===== config.mk =====
export PLATFORM = ihp-sg13g2
export DESIGN_NAME = ascii_num_parser
export DESIGN_NICKNAME = d
export VERILOG_FILES = /design/src/rtl/ascii_num_parser.sv
export SDC_FILE = /design/constraint.sdc
export NUM_CORES = 1
export LEC_CHECK = 0
export BUFFER_PORTS_ARGS = -buffer_cell sg13g2_buf_2
export CORE_MARGIN = 25
export CORE_UTILIZATION = 45
export CTS_CLUSTER_DIAMETER = 200
export DETAILED_ROUTE_END_ITERATION = 10
export HOLD_SLACK_MARGIN = 0.02
export PLACE_DENSITY = 0.66
export SLEW_MARGIN = 25
export SYNTH_ARGS = -nofsm -noshare
export SYNTH_HDL_FRONTEND = slang
export SYNTH_SLANG_ARGS = --single-unit

===== constraint.sdc =====
create_clock -name clk -period 1.9 [get_ports clk]
set_clock_uncertainty 0.2 [all_clocks]
set_input_delay 0.38 -clock clk [delete_from_list [all_inputs] [get_ports clk]]
set_output_delay 0.38 -clock clk [all_outputs]
set_load 0.02 [all_outputs]

===== src/rtl/ascii_num_parser.sv =====
// ascii_num_parser: turns a stream of ASCII hex characters into NUM_W-bit values.
// A field is a run of hex digits ended by '_' (separator) or CR (end of frame).
// Each value goes out through a single-entry valid/ready output register.
// Optional build macro: ASCII_NUM_LOWERCASE_EN also accepts 'a'-'f' as digits.
module ascii_num_parser #(
    parameter int DATA_W     = 8,
    parameter int MAX_DIGITS = 4,
    parameter int NUM_W      = 16
) (
    input  logic              clk,
    input  logic              rst,
    input  logic              in_valid,
    input  logic [DATA_W-1:0] in_data,
    output logic              in_ready,
    output logic              out_valid,
    input  logic              out_ready,
    output logic [NUM_W-1:0]  out_num,
    output logic              out_last,
    output logic              frame_done,
    output logic              err
);

    localparam int CNT_W = $clog2(MAX_DIGITS + 1);

    typedef enum logic [1:0] {IDLE, ACCUM, DISCARD} state_t;

    // Each digit fills exactly one nibble of the output value.
    generate
        if (NUM_W != 4 * MAX_DIGITS) begin : g_bad_width
            $error("ascii_num_parser: NUM_W must equal 4*MAX_DIGITS");
        end
    endgenerate

    state_t             state_reg, state_next;
    logic [NUM_W-1:0]   acc_reg, acc_next;
    logic [CNT_W-1:0]   cnt_reg, cnt_next;
    logic               out_valid_reg, out_valid_next;
    logic [NUM_W-1:0]   out_num_reg, out_num_next;
    logic               out_last_reg, out_last_next;
    logic               frame_done_reg, frame_done_next;
    logic               err_reg, err_next;

    logic               is_digit, is_sep, is_eol;
    logic [3:0]         nibble;
    logic               accept;

    // A full, unaccepted output register stalls the input; nothing is taken during reset.
    assign in_ready   = !rst && !(out_valid_reg && !out_ready);
    assign accept     = in_valid && in_ready;

    assign out_valid  = out_valid_reg;
    assign out_num    = out_num_reg;
    assign out_last   = out_last_reg;
    assign frame_done = frame_done_reg;
    assign err        = err_reg;

    // Classify the incoming character and extract its nibble value.
    always_comb begin
        is_digit = 1'b0;
        is_sep   = 1'b0;
        is_eol   = 1'b0;
        nibble   = 4'h0;
        if (in_data >= DATA_W'(8'h30) && in_data <= DATA_W'(8'h39)) begin
            is_digit = 1'b1;
            nibble   = 4'(in_data - DATA_W'(8'h30));
        end else if (in_data >= DATA_W'(8'h41) && in_data <= DATA_W'(8'h46)) begin
            is_digit = 1'b1;
            nibble   = 4'(in_data - DATA_W'(8'h37));
`ifdef ASCII_NUM_LOWERCASE_EN
        end else if (in_data >= DATA_W'(8'h61) && in_data <= DATA_W'(8'h66)) begin
            is_digit = 1'b1;
            nibble   = 4'(in_data - DATA_W'(8'h57));
`endif
        end else if (in_data == DATA_W'(8'h5F)) begin
            is_sep = 1'b1;
        end else if (in_data == DATA_W'(8'h0D)) begin
            is_eol = 1'b1;
        end
    end

    // Next-state, accumulator, output register and pulse logic.
    always_comb begin
        state_next      = state_reg;
        acc_next        = acc_reg;
        cnt_next        = cnt_reg;
        out_valid_next  = out_valid_reg;
        out_num_next    = out_num_reg;
        out_last_next   = out_last_reg;
        frame_done_next = 1'b0;
        err_next        = 1'b0;

        // Consumer took the current value; may be overridden by a back-to-back load.
        if (out_valid_reg && out_ready) begin
            out_valid_next = 1'b0;
        end

        if (accept) begin
            // CR always ends the frame, whatever the field state.
            frame_done_next = is_eol;
            unique case (state_reg)
                IDLE: begin
                    if (is_digit) begin
                        acc_next   = NUM_W'(nibble);
                        cnt_next   = CNT_W'(1);
                        state_next = ACCUM;
                    end else if (!is_sep && !is_eol) begin
                        err_next   = 1'b1;
                        state_next = DISCARD;
                    end
                end
                ACCUM: begin
                    if (is_digit) begin
                        if (cnt_reg == CNT_W'(MAX_DIGITS)) begin
                            err_next   = 1'b1;
                            state_next = DISCARD;
                        end else begin
                            acc_next = {acc_reg[NUM_W-5:0], nibble};
                            cnt_next = cnt_reg + CNT_W'(1);
                        end
                    end else if (is_sep || is_eol) begin
                        out_valid_next = 1'b1;
                        out_num_next   = acc_reg;
                        out_last_next  = is_eol;
                        acc_next       = '0;
                        cnt_next       = '0;
                        state_next     = IDLE;
                    end else begin
                        err_next   = 1'b1;
                        state_next = DISCARD;
                    end
                end
                DISCARD: begin
                    if (is_sep || is_eol) begin
                        acc_next   = '0;
                        cnt_next   = '0;
                        state_next = IDLE;
                    end
                end
                default: begin
                    state_next = IDLE;
                end
            endcase
        end
    end

    // State and output registers with synchronous reset.
    always_ff @(posedge clk) begin
        if (rst) begin
            state_reg      <= IDLE;
            acc_reg        <= '0;
            cnt_reg        <= '0;
            out_valid_reg  <= 1'b0;
            out_num_reg    <= '0;
            out_last_reg   <= 1'b0;
            frame_done_reg <= 1'b0;
            err_reg        <= 1'b0;
        end else begin
            state_reg      <= state_next;
            acc_reg        <= acc_next;
            cnt_reg        <= cnt_next;
            out_valid_reg  <= out_valid_next;
            out_num_reg    <= out_num_next;
            out_last_reg   <= out_last_next;
            frame_done_reg <= frame_done_next;
            err_reg        <= err_next;
        end
    end

endmodule


==> reports/results.ini, run 1 <==
[run_status]
status = complete, no violations

[flow_run]
cap_violations = 0

[route]
route.metal4.wl_um = 47
drc = 0
drt-total-wl_um = 6400
wl_per_cell_um = 19.3
wl_metal3_um = 2780
drtIter0Drc = 96
firstDrtPassIters = 4
dr_total_vias = 1719
viasPerCell = 5.19
drtAntennaViolNets = 0
metal2_length_um = 3570

[logic_synthesis]
yosysUniqueCellTypes = 30
ys.warnings.count = 1
synth_flop_cell = dfrbpq_1
ys_seq_area_share_pct = 53.6
synth_area_leaders = dfrbpq_1 54%, o21ai_1 7.3%, nand2_1 6.4%
synth.most_common_cell = dfrbpq_1
synth.avg_cell_area_um2 = 16.0
synth_seq_cells = 41
synth_top_area_share_pct = 53.6
synth_largest_area_cell = dfrbpq_1
synthTopCellsByCount = 41 x dfrbpq_1, 33 x nand2_1, 30 x o21ai_1
netlist_instances = 235
syn_area_mm2 = 0.00375

[critical_path]
cpLargestDelayFamily = simple AND/OR/NAND/NOR gates
path_buf_inv = 2
arrival_ns = 1.54
cp_max_fo = 8
critPathKind = in -> reg
rr_worst_depth = 6
cpMaxStageDelayCell = and4_1
crit_path_start = in_data[4]
critPathMaxStageDelay_ns = 0.24
r2r_slack_ns = 0.47
worst_ep_required_time_ns = 1.81
critical_path.cell_chain = buf_2 -> nor4_2 -> and4_1 -> or4_2 -> nand3_1 -> o21ai_1 -> buf_2 -> o21ai_1
regToRegStartpoint = state_reg[0]
cp-start-kind = primary input
endpoint_kind = flop
path_depth = 8

[cts]
clk_latency_ns = 0.23
clk_pin_slew_ns = 0.05
ctsResizeCount = 0
cts_setup_buffers = 0
cts_buffer_depth = 2
htree_levels = 3
cts_root_buf = buf_4
cts.sinks = 41
tritoncts = built
numCtsBuffers = 9
hold_buffers = 0

[die]
core_area_mm2 = 0.00789
ios = 33
die-width_um = 141
die-area_mm2 = 0.0200
placementRows = 23
die_y_um = 141
nWellTaps = 0
initial_utilization_pct = 47.5

[timing]
drv_slew = 0
final_hold_viol_count = 0
rsz0062_at_grt = no
worst_slack_ns = 0.273
period_needed_ns = 1.63
tns_ns = 0
finalSetupViolCount = 0
drv_fanout = 0
timing.fmax_mhz = 615
slew_headroom_pct = 88.5
fin_crit_sh_pct = 85.6
tightest_slew_ns = 0.289

[power]
p_leak_nw = 223
p_total_mw = 1.63
power.density_mw_per_mm2 = 359
ir_drop_v = 0.00290

[cells_and_area]
fillers = 452
nets = 338
layout.cells.non_filler = 331
drive_above_1_share_pct = 14.8
finish.utilization_pct = 57.5
areaGrowthSynthToFinish_pct = 21.0
antenna_cells = 0

[placed_design]
preCtsSetupSlack_ns = 0.0296
gp_congestion = 0.479
dp_hpwl_um = 5100
port-buffer-count = 32
placedCellCount = 315

[global_routing]
grt_max_degree = 9
grt_pass1_wl_um = 10300
grt_pass1_vias = 1770
grt_use_total_pct = 4.60
grt_overflow_total = 0
antenna_found_initial = 0

[min_path]
min_path_cells = 2
min_from = acc_reg[1]
hold_path.class = reg -> reg

[placed cells by master (no fill, tap or decap), drive strengths merged]
cell    count
buf        61
dfrbpq     41
tiehi      41
nand2      33
o21ai      30
inv        27
a21oi      22
or2        20
nor2        9
nor3        8
nand4       6
nor2b       5
nand3       4
a22oi       4
nand2b      3
and2        3
nor4        3
or3         2
and4        2
nand3b      2
or4         2
mux2        1
and3        1
xnor2       1
[where the power goes]
| part | switching, mW | internal [mW] |
|---|---|---|
| clock network | 0.203 | 0.185 |
| logic | 0.0451 | 0.0231 |
| registers | 0.00317 | 1.17 |
[cell type report]
cell class	instances	area (um^2)	share of cell area, %
clock buffer	9	131	2.88
timing repair buffer	52	463	10.2
multi-input combinational	161	1490	32.8
tie	41	298	6.56
sequential	41	2010	44.3
clock inverter	7	38.1	0.840
inverter	20	109	2.40
[tightest hold or removal path, stage by stage, from the launching register on]
cell,delay [ns]
dfrbpq_1,0.18
nand2_1,0.04
o21ai_1,0.04
[final timing paths]
path,end
setup reg to reg,out_num[9]
setup / recovery,acc_reg[11]
hold reg to reg,acc_reg[5]
hold / removal,acc_reg[5]
[cell families after synthesis]
kind of cell | share of synthesized area, %
and+or+nand+nor | 25.1
AOI/OAI and AO/OA | 13.7
DFF | 53.6
buffers and inverters | 6.49
xor gates and xnor gates | 0.387
muxes | 0.484
other | 0.194
[per-layer routing]
metal	global-route usage (%)	vias up	share of wire [%]
Metal1	-	967	-
Metal2	11.5	740	56
Metal3	7.37	12	43
Metal4	0	0	0.73
Metal5	0	-	0
[through the flow]
stage	cell area, um^2	hold WS, ns
after floorplan	4040	0.0624
after global placement	4370	0.0663
after detailed placement	4370	0.0709
after CTS	4540	0.0849
after global routing	4540	0.102
final	4540	0.0822
No activity file was read; power rests on OpenSTA's default activity.
==> run 2: changes to the inputs <==
Settings changed: MAX_ROUTING_LAYER set to Metal4.
==> run 2 against run 1 <==
Routed wire length up 0.11%. Clock power about the same. Worst hold slack about the same. Setup slack better by 0.0023 ns. Power about the same. Maximum frequency up 0.14%. Sequential share of layout area unchanged. Register-to-register slack about the same. Count of clock-buffer cells in the layout unchanged. Via count down 0.12%. Core utilization unchanged.
==> reports/results.ini, run 2 (same netlist as run 1, synthesis figures left out) <==
[run_status]
status = complete, no violations

[cts]
numCtsBuffers = 9
ctsResizeCount = 0
htree_levels = 3
cts_root_buf = buf_4
clk_pin_slew_ns = 0.04
cts_setup_buffers = 0
clk_latency_ns = 0.23
tritoncts = built
hold_buffers = 0
cts_buffer_depth = 2
cts.sinks = 41

[timing]
timing.fmax_mhz = 616
drv_fanout = 0
rsz0062_at_grt = no
final_hold_viol_count = 0
tightest_slew_ns = 0.291
period_needed_ns = 1.62
tns_ns = 0
fin_crit_sh_pct = 85.5
finalSetupViolCount = 0
drv_slew = 0
slew_headroom_pct = 88.4

[die]
placementRows = 23
die-area_mm2 = 0.0200
core_area_mm2 = 0.00789
die_y_um = 141
ios = 33
initial_utilization_pct = 47.5
die-width_um = 141
nWellTaps = 0

[placed_design]
dp_hpwl_um = 5100
gp_congestion = 0.589
port-buffer-count = 32

[critical_path]
critPathKind = in -> reg
worst_ep_required_time_ns = 1.81
endpoint_kind = flop
rr_worst_depth = 6
critical_path.cell_chain = buf_2 -> nor4_2 -> and4_1 -> or4_2 -> nand3_1 -> o21ai_1 -> buf_2 -> o21ai_1
cpMaxStageDelayCell = and4_1
critPathMaxStageDelay_ns = 0.24
cp_max_fo = 8
cp-start-kind = primary input
arrival_ns = 1.53

[route]
dr_total_vias = 1717
drt-total-wl_um = 6400
drc = 0
drtAntennaViolNets = 0
wl_per_cell_um = 19.3
drtIter0Drc = 99
firstDrtPassIters = 4
viasPerCell = 5.19

[cells_and_area]
areaGrowthSynthToFinish_pct = 21.0
layout.cells.most_common_list = 41 x dfrbpq_1, 41 x tiehi, 34 x buf_2
antenna_cells = 0
drive_above_1_share_pct = 14.8
nets = 338

[global_routing]
busiest_layer = Metal2
grt.metal4_usage_pct = 0
grt_pass1_vias = 1786
antenna_found_initial = 0
grt_overflow_total = 0
grt_util_metal3_pct = 7.35
grt_max_degree = 9
grt_pass1_wl_um = 10300
grtUsagemetal2_pct = 11.6
grt_use_total_pct = 6.41

[power]
power.density_mw_per_mm2 = 358
ir_drop_v = 0.00290
p_total_mw = 1.63
p_leak_nw = 223

[min_path]
hold_path.class = reg -> reg
min_path_cells = 2

[flow_run]
cap_violations = 0

[run 2: critical path: cells and delay by family]
kind	cells	cell delay, ns
AO/OA/AOI/OAI	2	0.26
buffers and inverters	2	0.27
AND/OR/NAND/NOR	4	0.63
[run 2: cell type report]
| type | instances | area (um^2) |
|---|---|---|
| tie | 41 | 298 |
| multi-input combinational | 161 | 1490 |
| inverter | 20 | 109 |
| fill | 452 | 3350 |
| sequential | 41 | 2010 |
| timing repair buffer | 52 | 463 |
| clock buffer | 9 | 131 |
| clock inverter | 7 | 38.1 |
[run 2: final timing paths]
| kind | from | to | slack (ns) |
|---|---|---|---|
| max reg2reg | state_reg[0] | out_num[9] | 0.46 |
| max | in_data[4] | acc_reg[11] | 0.28 |
| min | acc_reg[1] | acc_reg[5] | 0.08 |
| min reg2reg | acc_reg[1] | acc_reg[5] | 0.08 |
[run 2: report_power, final]
group | switching (mW) | total, mW | internal (mW)
logic | 0.0450 | 0.0681 | 0.0231
registers | 0.00309 | 1.17 | 1.17
clock network | 0.201 | 0.386 | 0.185
[run 2: per-layer routing]
layer   part of all wire (%)  routed length, um
Metal4                   1.2                 77
Metal5                     0                  0
Metal2                    56               3580
Metal3                    43               2740
[run 2: per-stage QoR]
| stage | area [um^2] | std cells | hold WS [ns] | setup slack, ns | utilization [%] |
|---|---|---|---|---|---|
| after floorplan | 4040 | 275 | 0.0624 | 0.219 | - |
| after global placement | 4370 | 315 | 0.0663 | 0.0691 | 55.4 |
| after detailed placement | 4370 | 315 | 0.0709 | 0.0296 | 55.4 |
| after CTS | 4540 | 331 | 0.0849 | 0.273 | 57.5 |
| after global routing | 4540 | 331 | 0.102 | 0.172 | 57.5 |
| final | 4540 | 331 | 0.0823 | 0.275 | 57.5 |
==> run 3: changes to the inputs <==
Settings changed: BUFFER_PORTS_ARGS -buffer_cell sg13g2_buf_2 to -buffer_cell sg13g2_buf_4, CTS_CLUSTER_DIAMETER 200 to unset, SKIP_LAST_GASP set to 1.
==> run 3 against run 2 <==
Sequential share of layout area is 1.7 points lower. Maximum frequency is 3.7% lower. Via count is 1.1% lower. Critical path type unchanged. Routed wire length is 2.5% lower. Largest cell class unchanged.
==> reports/results.ini, run 3 (same netlist as run 1, synthesis figures left out) <==
[min_path]
hold_path.class = reg -> reg

[global_routing]
grt_pass1_vias = 1759
grt_use_total_pct = 6.29
antenna_found_initial = 0
grt_overflow_total = 0
grt_pass1_wl_um = 10200
grt_max_degree = 9

[critical_path]
endpoint_kind = flop
critPathKind = in -> reg
cp-start-kind = primary input
arrival_ns = 1.59
cp_max_fo = 8
worst_ep_required_time_ns = 1.80
r2r_slack_ns = 0.42

[placed_design]
gp_congestion = 0.589
dp_hpwl_um = 5070
port-buffer-count = 32

[timing]
fin_crit_sh_pct = 88.8
finalSetupViolCount = 0
final_hold_viol_count = 0
rsz0062_at_grt = no
tns_ns = 0
drv_fanout = 0
timing.fmax_mhz = 593
period_needed_ns = 1.69
tightest_slew_ns = 0.273
slew_headroom_pct = 89.1
drv_slew = 0
whs_ns = 0.0834

[die]
placementRows = 23
die_y_um = 141
nWellTaps = 0
die-area_mm2 = 0.0200
core_area_mm2 = 0.00789
die-width_um = 141
initial_utilization_pct = 47.5
ios = 33

[cells_and_area]
areaGrowthSynthToFinish_pct = 25.7
multi_input_area_mm2 = 0.00149
final_common_cell = buf_4
layout.cells.most_common_list = 45 x buf_4, 41 x dfrbpq_1, 41 x tiehi
seq_area_mm2 = 0.00201
finish.utilization_pct = 59.7
fillers = 442
antenna_cells = 0
nets = 335
drive_above_1_share_pct = 16.2

[route]
drtAntennaViolNets = 0
route.metal4.wl_um = 43
dr_total_vias = 1698
drc = 0
metal2_length_um = 3430
drtIter0Drc = 92
drt-total-wl_um = 6240
wl_metal3_um = 2770
viasPerCell = 5.18
firstDrtPassIters = 4
wl_per_cell_um = 19.0

[cts]
clk_latency_ns = 0.22
hold_buffers = 0
cts_setup_buffers = 0
cts_root_buf = buf_4
cts.sinks = 41
tritoncts = built
ctsResizeCount = 0
numCtsBuffers = 9
cts_buffer_depth = 2
clk_pin_slew_ns = 0.04
htree_levels = 3

[flow_run]
cap_violations = 0

[power]
power.density_mw_per_mm2 = 345
ir_drop_v = 0.00351
p_leak_nw = 217

[run_status]
status = complete, no violations

-- run 3: changes by cell type in the layout (fill, tap and decap cells not counted), sizes merged --
cell,change
buf,-3
-- run 3: worst max-delay path: stages --
cell and delay [ns]:
buf_4 0.07, nor4_2 0.18, and4_1 0.26, or4_2 0.14, nand3_1 0.10, o21ai_1 0.16, buf_1 0.21, o21ai_1 0.08
-- run 3: path summary, 6_finish.rpt --
kind / cells after the start / start / end
min reg2reg: 2 / acc_reg[2] / acc_reg[6]
min: 2 / acc_reg[2] / acc_reg[6]
max: 8 / in_data[4] / acc_reg[14]
max reg2reg: 7 / state_reg[0] / acc_reg[5]
-- run 3: final cells by class --
cell class,count,area share [%]
Sequential cell,41,42.6
Multi-Input combinational cell,161,31.6
Timing Repair Buffer,49,13.6
Tie cell,41,6.31
Clock buffer,9,2.77
Inverter,20,2.31
Clock inverter,7,0.809
-- run 3: report_power, final --
part / switching, mW / internal (mW) / total (mW)
registers: 0.00290 / 1.17 / 1.17
logic: 0.0442 / 0.0283 / 0.0725
clock network: 0.195 / 0.185 / 0.380
-- run 3: through the flow --
step           total power, mW  worst slack, ns  instances  cell area [um^2]
3_3_place_gp              1.26           0.0400        312              4540
2_1_floorplan             1.23            0.219        275              4040
5_1_grt                   1.68            0.159        328              4710
6_report                  1.62            0.213        328              4710
4_1_cts                   1.64            0.224        328              4710
3_5_place_dp              1.26          -0.0232        312              4540
-- run 3: per-layer routing --
| layer | vias up | share of wire, % | track usage [%] |
|---|---|---|---|
| Metal1 | 961 | - | - |
| Metal2 | 714 | 55 | 11.2 |
| Metal3 | 23 | 44 | 7.37 |
| Metal4 | 0 | 0.69 | 0 |
| Metal5 | - | 0 | - |
